`src/rtl/hazard_unit.sv`:
```
// rtl/hazard_unit.sv - stall/flush controller for the 5-stage pipeline; HAZARD_STATS_EN adds hazard counters
module hazard_unit #(
    parameter int STAT_W = 32
) (
    input  logic              CLK,
    input  logic              RST,
    input  logic              ihit,
    input  logic              dhit,
    input  logic              exmem_dREN,
    input  logic              exmem_dWEN,
    input  logic              idex_MemRead,
    input  logic [4:0]        idex_wsel,
    input  logic [4:0]        ifid_rs,
    input  logic [4:0]        ifid_rt,
    input  logic              ifid_uses_rt,
    input  logic              redirect,
    input  logic              halt,
    output logic              pc_en,
    output logic              ifid_en,
    output logic              idex_en,
    output logic              exmem_en,
    output logic              memwb_en,
    output logic              ifid_flush,
    output logic              idex_flush,
    output logic              exmem_flush,
    output logic              halted,
`ifdef HAZARD_STATS_EN
    output logic [STAT_W-1:0] stall_cycles,
    output logic [STAT_W-1:0] lu_count,
    output logic [STAT_W-1:0] flush_count,
`endif
    output logic [1:0]        state_o
);

    typedef enum logic [1:0] {
        RUN     = 2'd0,
        MEMWAIT = 2'd1,
        LUSTALL = 2'd2,
        HALTED  = 2'd3
    } state_t;

    state_t state, state_next;

    logic memstall;
    logic lu;
    logic redirect_taken;

    assign memstall = (exmem_dREN | exmem_dWEN) & ~dhit;

    // A $zero destination never creates a real dependence.
    assign lu = idex_MemRead && (idex_wsel != 5'd0) &&
                ((idex_wsel == ifid_rs) || (ifid_uses_rt && (idex_wsel == ifid_rt)));

    always_ff @(posedge CLK or posedge RST) begin
        if (RST) begin
            state <= RUN;
        end else begin
            state <= state_next;
        end
    end

    assign state_o = state;

    always_comb begin
        pc_en          = 1'b1;
        ifid_en        = 1'b1;
        idex_en        = 1'b1;
        exmem_en       = 1'b1;
        memwb_en       = 1'b1;
        ifid_flush     = 1'b0;
        idex_flush     = 1'b0;
        exmem_flush    = 1'b0;
        halted         = 1'b0;
        redirect_taken = 1'b0;
        state_next     = state;

        if (RST) begin
            pc_en      = 1'b0;
            ifid_en    = 1'b0;
            idex_en    = 1'b0;
            exmem_en   = 1'b0;
            memwb_en   = 1'b0;
            state_next = RUN;
        end else if (state == HALTED) begin
            pc_en      = 1'b0;
            ifid_en    = 1'b0;
            idex_en    = 1'b0;
            exmem_en   = 1'b0;
            memwb_en   = 1'b0;
            halted     = 1'b1;
            state_next = HALTED;
        end else if (memstall) begin
            // Whole pipe freezes; a pending fetch miss is irrelevant here.
            pc_en      = 1'b0;
            ifid_en    = 1'b0;
            idex_en    = 1'b0;
            exmem_en   = 1'b0;
            memwb_en   = 1'b0;
            state_next = MEMWAIT;
        end else if (halt) begin
            // Let the halt retire into MEM/WB, then stop everything.
            pc_en      = 1'b0;
            ifid_en    = 1'b0;
            idex_en    = 1'b0;
            exmem_en   = 1'b0;
            state_next = HALTED;
        end else if (redirect) begin
            ifid_flush     = 1'b1;
            idex_flush     = 1'b1;
            exmem_flush    = 1'b1;
            redirect_taken = 1'b1;
            state_next     = RUN;
        end else if (lu && (state == RUN)) begin
            // LUSTALL ignores lu so each load inserts exactly one bubble.
            pc_en      = 1'b0;
            ifid_en    = 1'b0;
            idex_flush = 1'b1;
            state_next = LUSTALL;
        end else if (!ihit) begin
            pc_en      = 1'b0;
            ifid_flush = 1'b1;
            state_next = RUN;
        end else begin
            state_next = RUN;
        end
    end

`ifdef HAZARD_STATS_EN
    logic [STAT_W-1:0] stat_max;
    assign stat_max = {STAT_W{1'b1}};

    always_ff @(posedge CLK or posedge RST) begin
        if (RST) begin
            stall_cycles <= '0;
            lu_count     <= '0;
            flush_count  <= '0;
        end else if (state != HALTED) begin
            if (!pc_en && (stall_cycles != stat_max)) begin
                stall_cycles <= stall_cycles + 1'b1;
            end
            if ((state != LUSTALL) && (state_next == LUSTALL) && (lu_count != stat_max)) begin
                lu_count <= lu_count + 1'b1;
            end
            if (redirect_taken && (flush_count != stat_max)) begin
                flush_count <= flush_count + 1'b1;
            end
        end
    end
`else
    logic [STAT_W-1:0] unused_stat_w;
    logic              unused_redirect_taken;
    assign unused_stat_w         = '0;
    assign unused_redirect_taken = redirect_taken;
`endif

endmodule

```
`config.mk`:
```
export PLATFORM = asap7
export DESIGN_NAME = hazard_unit
export DESIGN_NICKNAME = d
export VERILOG_FILES = /design/src/rtl/hazard_unit.sv
export SDC_FILE = /design/constraint.sdc
export NUM_CORES = 1
export LEC_CHECK = 0
export ABC_CLOCK_PERIOD_IN_PS = 580
export BUFFER_PORTS_ARGS = -buffer_cell BUFx4_ASAP7_75t_R
export CELL_PAD_IN_SITES_DETAIL_PLACEMENT = 1
export CELL_PAD_IN_SITES_GLOBAL_PLACEMENT = 1
export CORE_MARGIN = 1.2
export CORE_UTILIZATION = 29
export CORNER = WC
export CTS_CLUSTER_DIAMETER = 30
export DETAILED_ROUTE_END_ITERATION = 10
export PLACE_DENSITY = 0.92
export SYNTH_ARGS = -nofsm -noshare
export SYNTH_HDL_FRONTEND = slang
export SYNTH_SLANG_ARGS = --single-unit
```
`constraint.sdc`:
```
# times in ps, capacitances in fF
create_clock -name CLK -period 580 [get_ports CLK]
set_clock_uncertainty 15 [all_clocks]
set_input_delay 29 -clock CLK [delete_from_list [all_inputs] [get_ports CLK]]
set_output_delay 29 -clock CLK [all_outputs]
set_load 0.5 [all_outputs]
```
Yosys cells after proc, flatten, opt, wreduce, memory -nomap -nowiden. Cells that the tools add are included.

Eq/ne operators: 3. Multiplexer cells: 46. Bitwise logic cells: 3. Reduce and logical (&&, ||, !) cells: 7.

Operator list (count): $mux W1 (40); $mux W2 (6); $eq A5 B5 Y1 (2); $reduce_bool A5 Y1 (1); $logic_and A1 B1 Y1 (4); $eq A2 B2 Y1 const B (1); $logic_not A2 Y1 (1); $and A1 B1 Y1 (1); $logic_or A1 B1 Y1 (1); $not A1 Y1 (1); $or A1 B1 Y1 (1).

Register bits after elaboration: 2. Bits of input ports: 25. Output and inout port bits: 11. Word-level logic and storage cells: 60.

Longest topological paths before layout. Gate-level depths: netlist (run 1).

Depth after elaboration: 11. Mapped depth: 6. Mapped depth without buffers: 5.

Least setup slack after synthesis (run 1). OpenSTA, ideal clock, no wires.

Path kind: reg2out. Start: reg state[1] (netlist: state_o[1]). End: out ifid_flush. Data arrival time: 312.2 ps. Required time: 536.0 ps. Setup slack: 223.8 ps. Cell stages (with the launch flop): 7. Buffers on the path: 1. Cells stage by stage: DFFASRHQNx1 > AND3x1 > NAND2x1 > OR2x2 > AO21x1 > OA211x2 > BUFx6f.

Word-level cells in the longest chain between the ends: 8. Elaborated cells on any way between the ends: 9.

Ends and longest elaborated chain: start: declaration (RTL line 42) `state_t state, state_next;`; start signal: assignment (RTL line 58) `state <= state_next;`; $logic_not A2 Y1 (RTL line 113) `end else if (lu && (state == RUN)) begin`; $logic_and A1 B1 Y1 (RTL line 113); $mux W1 (RTL line 113); $mux W1 (RTL line 107) `end else if (redirect) begin`; $mux W1 (RTL line 100) `end else if (halt) begin`; $mux W1 (RTL line 92) `end else if (memstall) begin`; $mux W1 (*) (RTL line 84) `end else if (state == HALTED) begin`; $mux W1 (*) (RTL line 77) `if (RST) begin`; end: declaration (RTL line 23) `output logic ifid_flush,`.

Mark *: on every way between the ends. The rest lies on a longest branch, timed or not.

Worst setup path in the final report (run 1). Ends and elaborated chain as after synthesis.

==> results of run 1 <==
[layer usage]
metal	GRT usage, %	vias up	share of wire (%)
M4	2.76	12	16
M2	7.63	271	32
M3	10.5	42	46
M6	0	0	0
M1	-	236	-
M5	3.42	0	4.7
M7	0	-	0
[power breakdown]
| part | total (W) | internal, W | switching, W |
|---|---|---|---|
| Clock | 0.00000570 | 0.00000401 | 0.00000168 |
| Sequential | 0.00000280 | 0.00000257 | 0.000000226 |
| Combinational | 0.0000110 | 0.00000728 | 0.00000364 |
[layout make-up]
type | instances | share of cell area, %
clock buffer | 3 | 2.18
timing repair buffer | 36 | 36.4
tie | 2 | 0.873
multi-input combinational | 34 | 40.6
inverter | 8 | 3.64
tap | 30 | 8.73
sequential | 2 | 7.57
[worst min-delay path by stage]
stage / from / endpoint / slack, ps / cells after the start
final: halt / state_o[1] / 11 / 3
after CTS: halt / state_o[1] / 12 / 3
after global placement: RST / state_o[1] / 40 / 2
after detailed placement: RST / state_o[0] / 41 / 2
after floorplan: RST / state_o[0] / -3 / 1
after global routing: halt / state_o[1] / 11 / 3
[kinds of logic (layout without fill, tap and decap cells)]
group | count (synthesis) | count (layout) | synth area share, %
XOR/XNOR | 7 | 7 | 19.8
buffers and inverters | 12 | 47 | 14.1
flip-flops | 2 | 2 | 13.4
AND/OR/NAND/NOR | 15 | 15 | 26.7
other | 1 | 2 | 0.771
AO/OA/AOI/OAI | 12 | 12 | 25.2
[cells in the final DEF (no fill, tap or decap), drive strengths merged]
cell,netlist,layout
AND3,3,3
XNOR2,2,2
NOR2,2,2
DFFASRHQN,2,2
INV,8,8
TIEHI,1,2
OA211,2,2
AND2,2,2
OAI21,1,1
AO222,1,1
AOI21,2,2
OA21,2,2
BUF,4,39
OR2,1,1
OR4,2,2
XOR2,5,5
NAND2,3,3
AO21,2,2
OR5,2,2
OAI22,2,2
[per-stage QoR]
stage,worst slack (ps),util (%),instances,instance area (sq um)
6_report,149,56.5,115,10.0
5_1_grt,128,56.5,115,10.0
4_1_cts,146,56.5,115,10.0
3_5_place_dp,190,54.9,111,9.72
3_3_place_gp,194,54.9,111,9.72
2_1_floorplan,224,-,50,5.72
[Yosys cell counts]
library cell / number / share of area (%)
BUFx6f: 2 / 5.1
OR4x1: 2 / 3.6
INVx2: 1 / 1.0
AOI21x1: 2 / 4.1
OA211x2: 2 / 4.1
AND3x1: 3 / 4.6
OR5x2: 2 / 4.6
AND2x2: 1 / 1.5
OA21x2: 2 / 3.6
OAI22x1: 2 / 5.1
OR2x2: 1 / 1.5
TIEHIx1: 1 / 0.77
INVx1: 7 / 5.4
XNOR2x2: 2 / 5.7
AO222x2: 1 / 3.1
NOR2x1: 2 / 3.1
AND2x6: 1 / 3.1
DFFASRHQNx1: 2 / 13
OAI21x1: 1 / 2.1
BUFx2: 2 / 2.6
NAND2x1: 3 / 4.6
AO21x1: 2 / 3.1
XOR2x2: 5 / 14
[worst max-delay path: cells and delay by family, from the launching register on]
kind	cells	cell delay (ps)
AOI/OAI and AO/OA	2	93
buffers and inverters	1	41
DFF	1	94
and+or+nand+nor	3	111
[timing repair]
| item | in CTS | in global routing |
|---|---|---|
| setup buffers | 0 | 0 |
| hold buffers | 1 | 0 |
| hold endpoints to repair | 2 | 0 |
==> results by group, run 1 <==
STA
  • Final period utilization: 74.3%
  • Endpoints failing setup: 0
  • Slew Limit Fails: 0
  • Fin. Hold Viols: 0
  • Setup TNS: 0 ps
  • Final Critical Period: 431 ps
  • RSZ-0062 raised after global routing: no
  • Worst Tran Pin Value: 56.9 ps
  • F_max: 2320 MHz
  • Worst slew margin: 82.2%
  • Hold_ws: 11.1 ps

Clock tree
  • CTS max path bufs: 2
  • CTS Buf Count: 3
  • Sink Count: 2
  • Post-cts sizing count: 0
  • CTS tree: built
  • Clk slew on worst S/H paths: 11 ps
  • Skew-Pair Late Insertion Delay: 48 ps
  • CTS HTree Levels: 1
  • Clock root buffer: BUFx2

GRT
  • Total global-route track usage: 4.95%
  • Grt ovf: 0
  • Largest net degree at the start of global routing: 7
  • First-pass GRT wire length: 272 um
  • Vias in the first global route: 638

Setup path
  • Crit. End Element: primary output
  • R2R setup slack: 248 ps
  • RR Startpoint: state_o[0]
  • Largest stage delay, worst path: 94 ps
  • Worst Path Max Fanout: 3
  • Startpoint Class: flip-flop
  • Crit path capture: ifid_flush
  • CP Class: reg2out
  • Crit path arrival time: 387 ps
  • Slowest cell on crit path: DFFASRHQNx1
  • Worst EP required: 536 ps
  • Cells along the critical path: AND3x1 > NAND2x1 > OR2x2 > AO21x1 > OA211x2 > BUFx4
  • R2R cell count: 5
  • Crit path from: state_o[1]
  • Worst r2r dst: state_o[1]

Floorplanning
  • Site Rows: 15
  • Initial core utilization: 32.0%
  • Core box area: 17.7 sq um
  • Die Y: 6.82 um
  • Die ar.: 46.5 sq um
  • Die width: 6.82 um
  • Top-level I/O count: 36

Cells and area
  • Filler Cell Count: 141
  • Largest register FFs: 2
  • Area of the multi-input gates: 4.07 sq um
  • Area grow syn2layout: 76.6%
  • Register area: 0.758 sq um
  • Ratio of cells with drive above 1 in the final layout: 67.1%
  • ANT cells: 0
  • Nets: 112

Drt
  • Total number of vias: 561
  • Post-route ant nets: 0
  • First DRT Iteration DRCs: 4
  • DRC: 0
  • M3 wire len: 79 um
  • Via density: 4.88
  • WL M2: 55 um
  • Pre-antenna DRT Iters: 2
  • Wire length per cell: 1.48 um
  • Wire length after detailed routing: 170 um
  • M4 wire len: 27 um

Power and ir drop
  • Total power draw: 0.0000195 W
  • Pwr dens: 1950 nW/um^2
  • P_leak: 133 nW
  • Worst vdd ir: 0.000561 V

Yosys
  • Sequential element share of the synthesized area: 13.4%
  • Synth cell types: 23
  • Yosys reg bits: 2
  • Cells after Synth: 49
  • Post-synthesis cell area: 5.67 sq um
  • Syn avg cell area: 0.116 sq um
  • Yosys synthesis warning count: 1

Outcome
  • Outcome: completed

Place
  • Final RePlAce weighted congestion: 0.450
  • IO Port Bufs: 35
  • Hpwl dp: 164 um

Run
  • Max_cap viols: 0

Hold path
  • HP Class: in2reg
Note: power is estimated with default switching activity, not from simulation.
==> inputs of run 2 (changes only) <==
- ABC_CLOCK_PERIOD_IN_PS: 580 -> 350
- CORE_UTILIZATION: 29 -> 24
- PLACE_DENSITY: 0.92 -> 0.83
- clock period: 580 -> 350 ps (I/O delays scaled with it)
==> run 2 against run 1 <==
Effect of this change:
- the run now ends with setup timing unresolved
- setup slack got worse by 200 ps
- combinational power up 100%
- clock-buffer cell count unchanged
- total power grew 87%
- sequential cell count did not move
- utilization fell by 3.9 points
- via count is 9.3% higher
- largest cell class is now buffers
- wire length up 6.5%
- critical path depth did not move
- final area up 16%
- global-route usage decreased by 0.49 points
- register-to-register slack lost 280 ps
==> results by group, run 2 (same netlist as run 1, synthesis figures left out) <==
Cells and area
  • Most common cell after layout, fill and taps aside: BUFx4
  • ANT cells: 0 (unchanged)
  • Largest register FFs: 2 (unchanged)
  • Most frequent cells in the layout: BUFx4 (28), BUFx2 (14), INVx1 (7)
  • Fin util: 52.6% (-3.9 points)
  • Nets: 127 (+13%)
  • Ratio of cells with drive above 1 in the final layout: 72.0% (+4.9 points)
  • Area grow syn2layout: 105%

Setup path
  • Crit. End Element: primary output
  • Worst r2r dst: state_o[1]
  • RR Startpoint: state_o[0]
  • Crit path arrival time: 366 ps (-21 ps)
  • Startpoint Class: flip-flop
  • Worst Path Max Fanout: 6 (+3)
  • R2R cell count: 7 (+2)
  • Worst EP required: 318 ps (-219 ps)
  • CP Class: reg2out
  • Crit path from: state_o[0]
  • R2R setup slack: -28 ps (-276 ps)

STA
  • RSZ-0062 raised after global routing: yes
  • Final Critical Period: 399 ps
  • Final period utilization: 114%
  • Endpoints failing setup: 8 (+8)
  • Slew Limit Fails: 0 (unchanged)
  • Worst slew margin: 83.6% (+1.4 points)
  • Setup TNS: -213 ps (-213 ps)
  • Worst Tran Pin Value: 52.4 ps (-4.57 ps)
  • Fin. Hold Viols: 0 (unchanged)
  • F_max: 2510 MHz
  • Final WS setup: -48.8 ps (-198 ps)

Clock tree
  • Clk slew on worst S/H paths: 11 ps (about the same)
  • CTS max path bufs: 2 (unchanged)
  • Sink Count: 2 (unchanged)
  • CTS tree: built
  • Clock root buffer: BUFx2
  • CTS Buf Count: 3 (unchanged)
  • Skew-Pair Late Insertion Delay: 48 ps (about the same)
  • CTS HTree Levels: 1 (unchanged)

Power and ir drop
  • NetSw: 0.0000104 W (+87%)
  • Clock Power Share: 26.5% (-2.7 points)
  • Pwr dens: 3150 nW/um^2 (+61%)
  • P_leak: 164 nW (+24%)
  • Seq pwr share: 12.4% (-1.9 points)
  • Gate power share: 61.1% (+4.6 points)
  • Sw frac: 28.5% (+0.072 points)
  • Worst vdd ir: 0.000895 V (+60%)
  • P_int: 0.0000260 W (+87%)

GRT
  • Vias in the first global route: 716 (+12%)
  • First-pass GRT wire length: 296 um (+8.8%)
  • Largest net degree at the start of global routing: 7 (unchanged)
  • Grt ovf: 0 (unchanged)
  • Total global-route track usage: 4.45% (-0.49 points)

Hold path
  • Hold path start: halt
  • HP Class: in2reg
  • Hold endpoint: state_o[1]
  • Worst hold stages: 3 (unchanged)

Floorplanning
  • Die Y: 7.26 um (+6.4%)
  • Initial core utilization: 25.7% (-6.3 points)
  • Die ar.: 52.7 sq um (+13%)
  • Core box area: 22.1 sq um (+25%)
  • Top-level I/O count: 36 (unchanged)
  • Die width: 7.26 um (+6.4%)
  • Site Rows: 17 (+2)

Drt
  • Post-route ant nets: 0 (unchanged)
  • Pre-antenna DRT Iters: 2 (unchanged)
  • Via density: 4.57 (-6.2%)
  • Wire length after detailed routing: 181 um (+6.5%)
  • Total number of vias: 613 (+9.3%)
  • Wire length per cell: 1.35 um (-8.6%)
  • DRC: 0 (unchanged)
  • First DRT Iteration DRCs: 8 (+4)

Place
  • IO Port Bufs: 35 (unchanged)
  • Hpwl dp: 165 um (+0.55%)
  • Final RePlAce weighted congestion: 0.452 (+0.36%)

Outcome
  • Outcome: finished with violations
  • Failing checks: setup timing

Run
  • Max_cap viols: 0 (unchanged)
[run 2: changes by cell type in the layout (fill, tap and decap cells not counted), sizes merged]
cell  delta
BUF     +15
[run 2: metal layers]
| metal | vias to the layer above | global-route usage, % | wire (um) |
|---|---|---|---|
| M1 | 266 | - | - |
| M2 | 294 | 7.36 | 55 |
| M3 | 42 | 8.90 | 88 |
| M4 | 11 | 3.25 | 27 |
| M5 | 0 | 2.42 | 9 |
| M6 | 0 | 0 | 0 |
| M7 | - | 0 | 0 |
[run 2: through the flow]
stage               total power (W)  cell area, sq um  setup WS [ps]  hold slack (ps)  std cells
floorplan                 0.0000135              5.72           5.29            -14.2         50
global placement          0.0000244              10.6          -8.15             28.7        125
detailed placement        0.0000247              10.6          -12.6             28.9        125
CTS                       0.0000366              11.5          -51.3             3.93        133
global route              0.0000386              11.6          -61.4             1.02        134
finish                    0.0000366              11.6          -48.8             1.11        134
[run 2: worst max path at each step]
stage / endpoint / slack [ps]
6_report: pc_en / -49
5_1_grt: ifid_flush / -61
4_1_cts: pc_en / -51
3_5_place_dp: pc_en / -13
3_3_place_gp: pc_en / -8
2_1_floorplan: ifid_flush / 5
[run 2: critical path, cell delays in order, from the launching register on]
cell and delay, ps:
DFFASRHQNx1 98, BUFx3 40, OAI22x1 25, NOR2x1 28, AND2x6 41, OA211x2 58, BUFx6f 27
[run 2: final cells by class]
class                      instances  area [sq um]
clock buffer                       3         0.219
fill                             163          10.5
inverter                           8         0.365
multi-input combinational         34          4.07
sequential                         2         0.758
tap                               34         0.991
tie                                2        0.0875
timing repair buffer              51          5.12
[run 2: timing repair]
item                                   in CTS  in global routing
gates cloned                                0                  0
setup endpoints to repair                   7                  9
hold buffers                                1                  0
endpoints found under the hold margin       2                  0
gates resized for setup                    14                  5
pin swaps                                   6                  6
setup buffers                               4                  4
[run 2: power groups by stage]
stage / Combinational [W] / Sequential, W / Clock [W]
floorplan: 0.00000886 / 0.00000465 / 0
global placement: 0.0000198 / 0.00000462 / 0
detailed placement: 0.0000201 / 0.00000463 / 0
CTS: 0.0000223 / 0.00000454 / 0.00000982
global route: 0.0000235 / 0.00000457 / 0.0000106
finish: 0.0000223 / 0.00000454 / 0.00000968
==> inputs of run 3 (changes only) <==
--- a/config.mk
+++ b/config.mk
@@ -10,5 +10,4 @@
 export CELL_PAD_IN_SITES_DETAIL_PLACEMENT = 1
 export CELL_PAD_IN_SITES_GLOBAL_PLACEMENT = 1
-export CORE_MARGIN = 1.2
 export CORE_UTILIZATION = 24
 export CORNER = WC
==> constraint.sdc (replaced) <==
# times in ps, capacitances in fF
create_clock -name CLK -period 350 [get_ports CLK]
set_clock_uncertainty 15 [all_clocks]
set_input_delay 35 -clock CLK [delete_from_list [all_inputs] [get_ports CLK]]
set_output_delay 35 -clock CLK [all_outputs]
set_load 0.5 [all_outputs]
==> run 3 against run 2 <==
Effect of this change:
- the flow still finishes with violations (setup timing)
- utilization grew 2.4 points
- via count grew 2.1%
- worst hold slack gained 18 ps
- wire length shrank 3.9%
- clock-buffer cell count is the same
- first-iteration DRC count shrank 25%
- critical path depth is the same
- final area grew 4.6%
- critical path type unchanged
- sequential share of layout area shrank 0.29 points
- total power grew 2.9%
- setup slack lost 17 ps
==> results by group, run 3 (same netlist as run 1, synthesis figures left out) <==
Outcome
  • Outcome: finished with violations
  • Failing checks: setup timing

STA
  • Endpoints failing setup: 9 (+1)
  • Worst Tran Pin Value: 51.1 ps (-1.23 ps)
  • Final WS setup: -66.0 ps (-17.1 ps)
  • RSZ-0062 raised after global routing: yes
  • Fin. Hold Viols: 0 (unchanged)
  • Final period utilization: 119% (+4.9 points)
  • F_max: 2400 MHz (-4.1%)
  • Final Critical Period: 416 ps (+17.1 ps)
  • Worst slew margin: 84.0% (+0.39 points)
  • Slew Limit Fails: 0 (unchanged)

Place
  • Final RePlAce weighted congestion: 0.480 (+6.2%)
  • IO Port Bufs: 35 (unchanged)
  • Placed cell area: 10.7 sq um (+0.69%)
  • Hpwl dp: 152 um (-8.1%)
  • Pre-CTS setup slack: -39.4 ps (-26.8 ps)

Cells and area
  • Most common cell after layout, fill and taps aside: BUFx4
  • Register area: 0.758 sq um (unchanged)
  • Ratio of cells with drive above 1 in the final layout: 74.5% (+2.5 points)
  • Most frequent cells in the layout: BUFx4 (26), BUFx2 (14), BUFx6f (11)
  • Post-route cell area: 12.1 sq um (+4.6%)
  • Largest register FFs: 2 (unchanged)
  • Area of the multi-input gates: 4.18 sq um (+2.9%)
  • Area grow syn2layout: 114%
  • ANT cells: 0 (unchanged)
  • Nets: 129 (+1.6%)
  • Filler Cell Count: 178 (+9.2%)

Drt
  • Total number of vias: 626 (+2.1%)
  • Wire length after detailed routing: 174 um (-3.9%)
  • Via density: 4.60 (+0.62%)
  • Wire length per cell: 1.28 um (-5.3%)
  • First DRT Iteration DRCs: 6 (-2)
  • DRC: 0 (unchanged)
  • Post-route ant nets: 0 (unchanged)
  • Pre-antenna DRT Iters: 2 (unchanged)

Clock tree
  • Clk slew on worst S/H paths: 11 ps (about the same)
  • Skew-Pair Late Insertion Delay: 48 ps (about the same)
  • Clock root buffer: BUFx2
  • Sink Count: 2 (unchanged)
  • CTS tree: built
  • CTS Buf Count: 3 (unchanged)
  • CTS HTree Levels: 1 (unchanged)
  • CTS max path bufs: 2 (unchanged)

Power and ir drop
  • Clock Power Share: 25.6% (-0.9 points)
  • Sw frac: 28.1% (-0.33 points)
  • Seq pwr share: 12.1% (-0.3 points)
  • P_leak: 183 nW (+11%)
  • NetSw: 0.0000106 W (+1.7%)
  • P_int: 0.0000269 W (+3.4%)
  • Total power draw: 0.0000376 W (+2.9%)
  • Pwr dens: 3100 nW/um^2 (-1.6%)
  • Worst vdd ir: 0.00105 V (+17%)
  • Gate power share: 62.3% (+1.2 points)

Setup path
  • Worst EP required: 300 ps (-18 ps)
  • Startpoint Class: flip-flop
  • Crit. End Element: primary output
  • CP Class: reg2out
  • Largest stage delay, worst path: 97 ps (about the same)
  • Slowest cell on crit path: DFFASRHQNx1
  • Crit path arrival time: 366 ps (about the same)
  • Cells along the critical path: BUFx3 > OAI22x1 > NOR2x1 > AND2x6 > OA211x2 > BUFx6f
  • Worst Path Max Fanout: 6 (unchanged)

GRT
  • First-pass GRT wire length: 289 um (-2.4%)
  • Grt ovf: 0 (unchanged)
  • Largest net degree at the start of global routing: 7 (unchanged)
  • Total global-route track usage: 4.60% (+0.15 points)
  • Vias in the first global route: 695 (-2.9%)

Floorplanning
  • Initial core utilization: 25.7% (unchanged)
  • Die Y: 6.86 um (-5.5%)
  • Core box area: 22.1 sq um (unchanged)
  • Die ar.: 47.1 sq um (-11%)
  • Die width: 6.86 um (-5.5%)
  • Top-level I/O count: 36 (unchanged)
  • Site Rows: 17 (unchanged)

Run
  • Max_cap viols: 0 (unchanged)

Hold path
  • HP Class: in2reg
## run 3: worst max-delay path, delay by kind of cell (launching register included)
kind                   cells  cell delay, ps
AO/OA/AOI/OAI              2              83
buffers and inverters      2              66
flip-flops                 1              97
AND/OR/NAND/NOR            2              70
## run 3: routing by layer
layer	GRT usage, %	up-vias	wire [um]
M5	1.93	0	7
M2	8.06	299	57
M6	0	0	0
M1	-	270	-
M3	9.23	46	88
M7	0	-	0
M4	3.34	11	21
## run 3: stage by stage
step                      TNS, ps  std cells  utilization, %  hold slack (ps)
after floorplan             -23.3         50               -             3.33
after global placement       -114        126            48.3             45.9
after detailed placement     -122        126            48.3             46.7
after CTS                    -356        134            52.1             22.1
after global routing         -447        136            55.1             19.4
final                        -355        136            55.1             18.8
## run 3: power by group through the flow
stage	Combinational (W)	Sequential, W	Clock (W)
detailed placement	0.0000200	0.00000469	0
CTS	0.0000216	0.00000455	0.00000972
finish	0.0000235	0.00000454	0.00000964
global route	0.0000245	0.00000458	0.0000101
global placement	0.0000197	0.00000467	0
floorplan	0.00000886	0.00000465	0
## run 3: worst paths after layout
path                            start          to  slack (ps)  depth (start not counted)
max                        state_o[1]  ifid_flush         -66                          6
min                              halt  state_o[1]          19                          3
max reg2reg                state_o[1]  state_o[1]         -23                          7
min reg2reg                state_o[1]  state_o[1]         137                          4
max in group asynchronous         RST  state_o[1]         277                          3
min in group asynchronous         RST  state_o[0]          26                          3
## run 3: what timing repair did
| item | in CTS | in global routing |
|---|---|---|
| pin swaps | 8 | 7 |
| endpoints found under the hold margin | 2 | 0 |
| endpoints found under the setup margin | 9 | 10 |
| hold buffers | 1 | 0 |
| setup buffers | 5 | 2 |
| resized for setup | 12 | 16 |
## run 3: area by class of cell
cell class / count / area share [%]
Sequential cell: 2 / 6.24
Multi-Input combinational cell: 34 / 34.5
Inverter: 8 / 3.12
Tie cell: 2 / 0.720
Clock buffer: 3 / 1.80
Timing Repair Buffer: 53 / 45.5
Tap cell: 34 / 8.16
